**src/rtl/game_pkg.sv**
```systemverilog
// Shared constants and state encoding for the guessing-game sequencer.
package game_pkg;

  localparam int unsigned STATE_W = 3;
  localparam int unsigned LIVES_W = 3;

  typedef enum logic [STATE_W-1:0] {
    S_WELCOME = 3'd0,
    S_READY   = 3'd1,
    S_PLAY    = 3'd2,
    S_LOSE    = 3'd3,
    S_WIN     = 3'd4
  } state_t;

endpackage

```
**src/rtl/game_timer.sv**
```systemverilog
// Per-round countdown: loadable, decrements on tick while running, saturates at 0.
module game_timer #(
  parameter int unsigned TIME_W  = 5,
  parameter int unsigned RST_VAL = 30
) (
  input  logic              clk,
  input  logic              rst,
  input  logic              load,
  input  logic [TIME_W-1:0] load_val,
  input  logic              run,
  input  logic              tick,
  output logic [TIME_W-1:0] value,
  output logic              zero_evt
);

  // Flags the edge on which the count goes 1 -> 0 so the controller can act on it at once.
  assign zero_evt = run && tick && (value == TIME_W'(1));

  always_ff @(posedge clk) begin
    if (rst) begin
      value <= TIME_W'(RST_VAL);
    end else if (load) begin
      value <= load_val;
    end else if (run && tick && (value != '0)) begin
      value <= value - TIME_W'(1);
    end
  end

endmodule

```
**src/rtl/game_control.sv**
```systemverilog
// Game sequencer: welcome/ready/play/lose/win flow, level and lives tracking, round-time loading.
module game_control
  import game_pkg::*;
#(
  parameter int unsigned LEVEL_W    = 8,
  parameter int unsigned TIME_W     = 5,
  parameter int unsigned START_TIME = 30,
  parameter int unsigned TIME_STEP  = 2,
  parameter int unsigned MIN_TIME   = 3,
  parameter int unsigned LIVES      = 3,
  parameter int unsigned MAX_LEVEL  = 15
) (
  input  logic               clk,
  input  logic               rst,
  input  logic               guess_b,
  input  logic               cmp_r,
  input  logic               tick,
  output logic [STATE_W-1:0] state,
  output logic [LEVEL_W-1:0] level,
  output logic [TIME_W-1:0]  time_v,
  output logic               time_f,
  output logic               g_enable,
  output logic               g_load,
  output logic [LIVES_W-1:0] lives
);

  localparam int unsigned CALC_W = LEVEL_W + TIME_W + 2;

  state_t              state_q;
  logic                timer_load;
  logic                timer_run;
  logic                zero_evt;
  logic [TIME_W-1:0]   load_val;
  logic signed [CALC_W-1:0] start_s, step_s, min_s, lvl_s, diff_s;

  // Round time shrinks with level; signed math lets a negative result clamp to the floor.
  assign start_s  = $signed(CALC_W'(START_TIME));
  assign step_s   = $signed(CALC_W'(TIME_STEP));
  assign min_s    = $signed(CALC_W'(MIN_TIME));
  assign lvl_s    = $signed(CALC_W'(level));
  assign diff_s   = start_s - step_s * lvl_s;
  assign load_val = (diff_s < min_s) ? TIME_W'(MIN_TIME) : TIME_W'(diff_s);

  assign timer_load = (state_q == S_READY) && guess_b;
  assign timer_run  = (state_q == S_PLAY);
  assign state      = state_q;

  game_timer #(
    .TIME_W  (TIME_W),
    .RST_VAL (START_TIME)
  ) u_timer (
    .clk      (clk),
    .rst      (rst),
    .load     (timer_load),
    .load_val (load_val),
    .run      (timer_run),
    .tick     (tick),
    .value    (time_v),
    .zero_evt (zero_evt)
  );

  always_ff @(posedge clk) begin
    if (rst) begin
      state_q  <= S_WELCOME;
      level    <= '0;
      time_f   <= 1'b0;
      g_enable <= 1'b0;
      g_load   <= 1'b0;
      lives    <= LIVES_W'(LIVES);
    end else begin
      g_load <= 1'b0;
      case (state_q)
        S_WELCOME: begin
          if (guess_b) state_q <= S_READY;
        end
        S_READY: begin
          if (guess_b) begin
            state_q  <= S_PLAY;
            time_f   <= 1'b1;
            g_enable <= 1'b1;
            g_load   <= 1'b1;
          end
        end
        S_PLAY: begin
          // A guess landing on the final tick takes priority over the timeout.
          if (guess_b && cmp_r) begin
            level   <= level + LEVEL_W'(1);
            time_f  <= 1'b0;
            state_q <= (level == LEVEL_W'(MAX_LEVEL - 1)) ? S_WIN : S_READY;
          end else if (guess_b || zero_evt) begin
            time_f <= 1'b0;
            if (lives == LIVES_W'(1)) begin
              lives   <= '0;
              state_q <= S_LOSE;
            end else begin
              lives   <= lives - LIVES_W'(1);
              state_q <= S_READY;
            end
          end
        end
        S_LOSE: begin
          if (guess_b) begin
            state_q  <= S_READY;
            level    <= '0;
            lives    <= LIVES_W'(LIVES);
            g_enable <= 1'b0;
          end
        end
        S_WIN: begin
          if (guess_b) begin
            state_q  <= S_WELCOME;
            level    <= '0;
            lives    <= LIVES_W'(LIVES);
            g_enable <= 1'b0;
          end
        end
        default: state_q <= S_WELCOME;
      endcase
    end
  end

endmodule

```
**config.mk**
```make
export PLATFORM = asap7
export DESIGN_NAME = game_control
export DESIGN_NICKNAME = d
export VERILOG_FILES = /design/src/rtl/game_pkg.sv /design/src/rtl/game_timer.sv /design/src/rtl/game_control.sv
export SDC_FILE = /design/constraint.sdc
export NUM_CORES = 1
export LEC_CHECK = 0
export ABC_AREA = 0
export BUFFER_PORTS_ARGS = -buffer_cell BUFx4_ASAP7_75t_R
export CAP_MARGIN = 10
export CORE_MARGIN = 3
export CORE_UTILIZATION = 46
export CORNER = TC
export CTS_CLUSTER_SIZE = 10
export DETAILED_ROUTE_END_ITERATION = 12
export PLACE_DENSITY = 0.81
export SYNTH_ARGS = -nofsm -noshare
export SYNTH_HDL_FRONTEND = slang
export SYNTH_HIERARCHICAL = 1
export SYNTH_MINIMUM_KEEP_SIZE = 0
export SYNTH_SLANG_ARGS = --single-unit
```
**constraint.sdc**
```tcl
# times in ps, capacitances in fF
create_clock -name clk -period 320 [get_ports clk]
set_input_delay 32 -clock clk [delete_from_list [all_inputs] [get_ports clk]]
set_output_delay 32 -clock clk [all_outputs]
set_load 1 [all_outputs]
```
Word-level counts from Yosys, hierarchy flattened
Cells that the tools add are included.
{ "word_totals": {"reg_bits": 22, "elab_cells": 74} }
{ "classes": {"mux": 26, "n_lt_le_gt_ge": 1, "n_addsub": 4, "eq_ne": 15, "n_reduce_logical": 20, "bitwise": 1} }
{ "op_table": {"columns": ["operator", "n"], "rows": [
  ["3-bit two-way mux", 10],
  ["8-bit two-way mux", 2],
  ["8-bit case mux with 2 select lines", 1],
  ["5-bit two-way mux", 3],
  ["3-bit case mux with 4 select lines", 1],
  ["10-bit by 3-bit < comparator with 1-bit output, second input constant", 1],
  ["2-bit != test, second input constant", 5],
  ["5-bit by 9-bit subtractor with 10-bit output, first input constant", 1],
  ["3-bit AND reduction", 3],
  ["8-bit by 1-bit adder with 8-bit output, second input constant", 1],
  ["8-bit by 4-bit == test with 1-bit output, second input constant", 1],
  ["4-bit AND reduction", 2],
  ["2-bit nonzero test", 4],
  ["3-bit by 1-bit == test with 1-bit output, second input constant", 2],
  ["3-bit by 2-bit == test with 1-bit output, second input constant", 2],
  ["3-bit case mux with 2 select lines", 1],
  ["2-bit OR reduction", 3],
  ["5-bit by 1-bit == test with 1-bit output, second input constant", 1],
  ["1-bit logical AND", 5],
  ["1-bit two-way mux", 5],
  ["5-bit nonzero test", 1],
  ["5-bit by 1-bit subtractor with 5-bit output, second input constant", 1],
  ["2-bit by 1-bit != test with 1-bit output, second input constant", 2],
  ["1-bit case mux with 2 select lines", 2],
  ["7 further kinds", 7]
]} }

Logic depth before layout (Yosys ltp)
{ "depth": {"ltp_word": 7, "mapped_depth": 8, "mapped_depth_nobuf": 7} }

By module
The synthesis kept the hierarchy.
{ "modules_own_cells": {"columns": ["module", "cells_each", "n_inst", "area_each_um2"], "rows": [
  ["game_control", 130, 1, 15.717],
  ["game_timer", 38, 1, 4.549]
]} }

Least setup slack after synthesis
OpenSTA, ideal clock, no wires.
{ "synth_path": {"kind": "flip-flop to flip-flop", "startpoint": "reg state_q[1] (netlist: state[1])", "endpoint": "reg lives[0]", "slack_ps": 12.3, "n_path_buf": 1, "period_less_slack_ps": 307.7, "required_time_ps": 299.7, "path_stages_with_launch": 9, "t_arrival_ps": 287.5, "path_cell_list": "DFFHQNx1 -> INVx6 -> AND3x1 -> BUFx6f -> AND4x2 -> AND4x1 -> OA21x2 -> OR3x1 -> AO221x2"} }
{ "synth_between": {"elab_chain_len": 6} }
{ "synth_lines": {"columns": ["element", "line_no", "text"], "rows": [
  ["start: declaration", "game_control.sv:29", "state_t state_q;"],
  ["start signal: assignment", "game_control.sv:89", "state_q <= (level == LEVEL_W'(MAX_LEVEL - 1)) ? S_WIN : S_READY;"],
  ["3-bit by 2-bit == test with 1-bit output", "game_control.sv:45", "assign timer_run = (state_q == S_PLAY);"],
  ["named net timer_run", "game_control.sv:31", "logic timer_run;"],
  ["1-bit logical AND (2 in a row)", "game_timer.sv:17", "assign zero_evt = run && tick && (value == TIME_W'(1));"],
  ["named net zero_evt", "game_control.sv:32", "logic zero_evt;"],
  ["1-bit logical OR", "game_control.sv:90", "end else if (guess_b || zero_evt) begin"],
  ["2-bit != test (no source line)", null, null],
  ["4-bit AND reduction (no source line)", null, null],
  ["end signal: assignment", "game_control.sv:96", "lives <= lives - LIVES_W'(1);"],
  ["end signal: assignment", "game_control.sv:105", "lives <= LIVES_W'(LIVES);"],
  ["end signal: assignment", "game_control.sv:113", "lives <= LIVES_W'(LIVES);"],
  ["end: declaration", "game_control.sv:24", "output logic [LIVES_W-1:0] lives"]
]} }
The timed path passes the listed nets, and every way through them passes these cells.
A chain may end at the register's enable or synchronous reset.

Final worst setup path
{ "layout_path": {"startpoint": "reg state_q[0] (netlist: state[0])", "endpoint": "reg lives[1]"} }
{ "layout_between": {"elab_chain_len": 6} }
{ "layout_lines": {"columns": ["element", "line_no"], "rows": [
  ["3-bit by 2-bit == test with 1-bit output", "game_control.sv:45"],
  ["1-bit logical AND (2 in a row)", "game_timer.sv:17"],
  ["named net zero_evt", "game_control.sv:32"],
  ["1-bit logical OR", "game_control.sv:90"],
  ["2-bit != test (no source line)", null],
  ["4-bit AND reduction (no source line)", null]
]} }
The timed path passes the listed nets, and every way through them passes these cells.

==> results.cfg <==
[power_and_ir_drop]
comb_power_share_pct = 16.2
swShare_pct = 28.3
ir_drop_uv = 1920
p_int_w = 0.000106
leakage_nw = 25.4
p_clk_share_pct = 25.7
switchingPower_w = 0.0000419
pwr-share-seq_pct = 58.1
p_per_area_nw_per_um2 = 6150

[setup_path]
start_kind = register
cpPeakStageDelay_ps = 88
cp_slowest_cell = DFFHQNx1
cp_common_cell = OA21x2
reg2reg_depth = 6
crit_family = simple AND/OR/NAND/NOR gates
cp_max_fo = 8
crit_chain = AND3x1 > AND4x2 > AND4x1 > OA21x2 > OA21x2 > OA22x2
cp.arrival_ps = 331
rr_startpoint = state[0]
cp_num_buf_inv = 0
reg2reg_setup_slack_ps = 33
r2r-end = lives[1]
required_ps = 364
path_class = register to register
cp.depth = 6
worst_setup_path_end_kind = register

[final_layout]
layout-drive-gt1-share_pct = 39.0
final_cell_mix = BUFx4, INVx1, DFFHQNx1, AO21x1, AND3x1
fillers = 225
area_growth_pct = 19.1
finalNonFillerCells = 241
fin_area_um2 = 24.1
final_common_cell = BUFx4
n_antenna_cell = 0
nets = 201

[place]
dp_slack_ps = 34.2
placed_cells = 237
portBuffers = 26
placed_cell_area_um2 = 23.9
gp_congestion = 0.520
dp_hpwl_um = 368

[cts]
cts_resized = 0
cts_buffers = 3
clkSlewWorstSetupHoldPaths_ps = 43
cts_tree = built
cts_setup_buffers = 0
cts_root_buffer = BUFx2
clk_latency_ps = 50
hold_buffers = 0
cts_sinks = 22
clockBufferDepth = 2
cts.htree.levels = 1

[logic_synthesis]
synth-xor-area-share_pct = 3.24
yosysWarnings = 33
synth_compound_area_share_pct = 26.0
synthAdderAreaFrac_pct = 0
synth_nets = 173
ys_seq_elements = 22
yosysTopAreaCell = DFFHQNx1
synth_comb_area_leader = simple AND/OR/NAND/NOR gates
syn_inst = 168
ys_top_cells_by_area = DFFHQNx1, AO21x1, AND3x1
synth-simple-area-share_pct = 29.1
netlist_area_um2 = 20.3
synth_top_area_share_pct = 31.7
yosys.cell_types.count = 34
syn_avg_cell_area_um2 = 0.121
ys_seq_area_share_pct = 31.7

[floorplan]
start_util_pct = 49.5
boundaryPins = 27
dieArea_um2 = 160
fp.coreArea_um2 = 40.9
row_count = 23
die_w_um = 12.6
dieHeight_um = 12.6

[timing]
rsz0062_at_grt = no
setup_viol = 0
slew_headroom_pct = 77.8
fin_crit_sh_pct = 89.5
drv_slew = 0
fin_ws_ps = 33.5
hold_viol_final = 0
tns_ps = 0
period_needed_ps = 287
finClkSkew_ps = 5.76
tightest_slew_ps = 71.2
max_freq_mhz = 3490

[global_routing]
grt-ovfl-total = 0
grt_max_degree = 17
grt_usage_pct = 3.36
grt_pass1_vias = 1457
grt_pass1_wl_um = 713

[outcome]
outcome = completed

[routing]
totalWireLength_um = 445
wl_per_cell_um = 1.85
drc = 0
route.vias.total = 1558
dr.pass1.iters = 3
drt-vias-per-instance = 6.46
ant_nets = 0
first_iter_violations = 68

[worst_hold_path]
whs_endpoint = level[7]
hold_depth = 2
hp-class = input port to register
min_from = rst

[flow_run]
maxCapViolCount = 0
## Yosys cell counts (all sizes together)
| cell | n |
|---|---|
| INV | 28 |
| BUF | 6 |
| AND4 | 5 |
| XNOR2 | 4 |
| OA22 | 1 |
| OR4 | 4 |
| OAI22 | 1 |
| AO221 | 2 |
| OR2 | 2 |
| AND3 | 12 |
| AO211 | 1 |
| AND2 | 11 |
| OA211 | 6 |
| NOR3 | 1 |
| OA21 | 10 |
| OAI21 | 7 |
| NOR2 | 4 |
| NAND2 | 8 |
| AOI21 | 5 |
| AOI211 | 1 |
| OR3 | 10 |
| NAND3 | 2 |
| AND5 | 2 |
| DFFHQN | 22 |
| AO21 | 13 |
## layout make-up
type	instances	area (um^2)	area share (%)
Clock buffer	3	0.219	0.906
Clock inverter	1	0.0729	0.302
Inverter	28	1.36	5.62
Multi-Input combinational cell	112	11.8	49.0
Sequential cell	22	6.42	26.6
Tap cell	46	1.34	5.56
Timing Repair Buffer	29	2.92	12.1
## worst reg2reg max path: stages, from the launching register on
cell and delay (ps):
DFFHQNx1 88, AND3x1 39, AND4x2 39, AND4x1 32, OA21x2 32, OA21x2 28, OA22x2 22
## through the flow
stage	hold slack (ps)	power, W	util, %
detailed placement	58.4	0.000114	58.3
floorplan	54.5	0.000107	-
global route	6.85	0.000152	59.0
global placement	58.8	0.000114	58.3
finish	6.34	0.000148	59.0
CTS	5.73	0.000149	59.0
## worst max path at each step
| stage | from | to | slack, ps |
|---|---|---|---|
| after CTS | state[0] | lives[1] | 36 |
| after global placement | state[0] | lives[2] | 40 |
| final | state[0] | lives[1] | 33 |
| after floorplan | state[1] | lives[0] | 12 |
| after detailed placement | state[0] | lives[1] | 34 |
| after global routing | state[0] | lives[1] | 29 |
## cell families after synthesis
logic type | count (synthesis)
buffers and inverters | 34
xor gates and xnor gates | 4
DFF | 22
and+or+nand+nor | 61
AOI/OAI and AO/OA | 47
## routing by layer
layer | global-route usage, % | routed length [um]
M7 | 0 | 0
M6 | 0 | 0
M5 | 0.523 | 6
M4 | 1.81 | 52
M3 | 6.78 | 224
M2 | 7.08 | 162
## power groups by stage
stage / registers [W] / logic, W / clock network (W)
after global routing: 0.0000864 / 0.0000254 / 0.0000404
after CTS: 0.0000862 / 0.0000243 / 0.0000383
final: 0.0000862 / 0.0000240 / 0.0000382
after floorplan: 0.0000892 / 0.0000178 / 0
after detailed placement: 0.0000899 / 0.0000242 / 0
after global placement: 0.0000898 / 0.0000240 / 0
## state kept, by name, indices dropped and copies added (netlist names)
name	count
state	3
g_load	1
u_timer/value	5
lives	3
g_enable	1
time_f	1
level	8
Note: power is estimated with default switching activity, not from simulation.
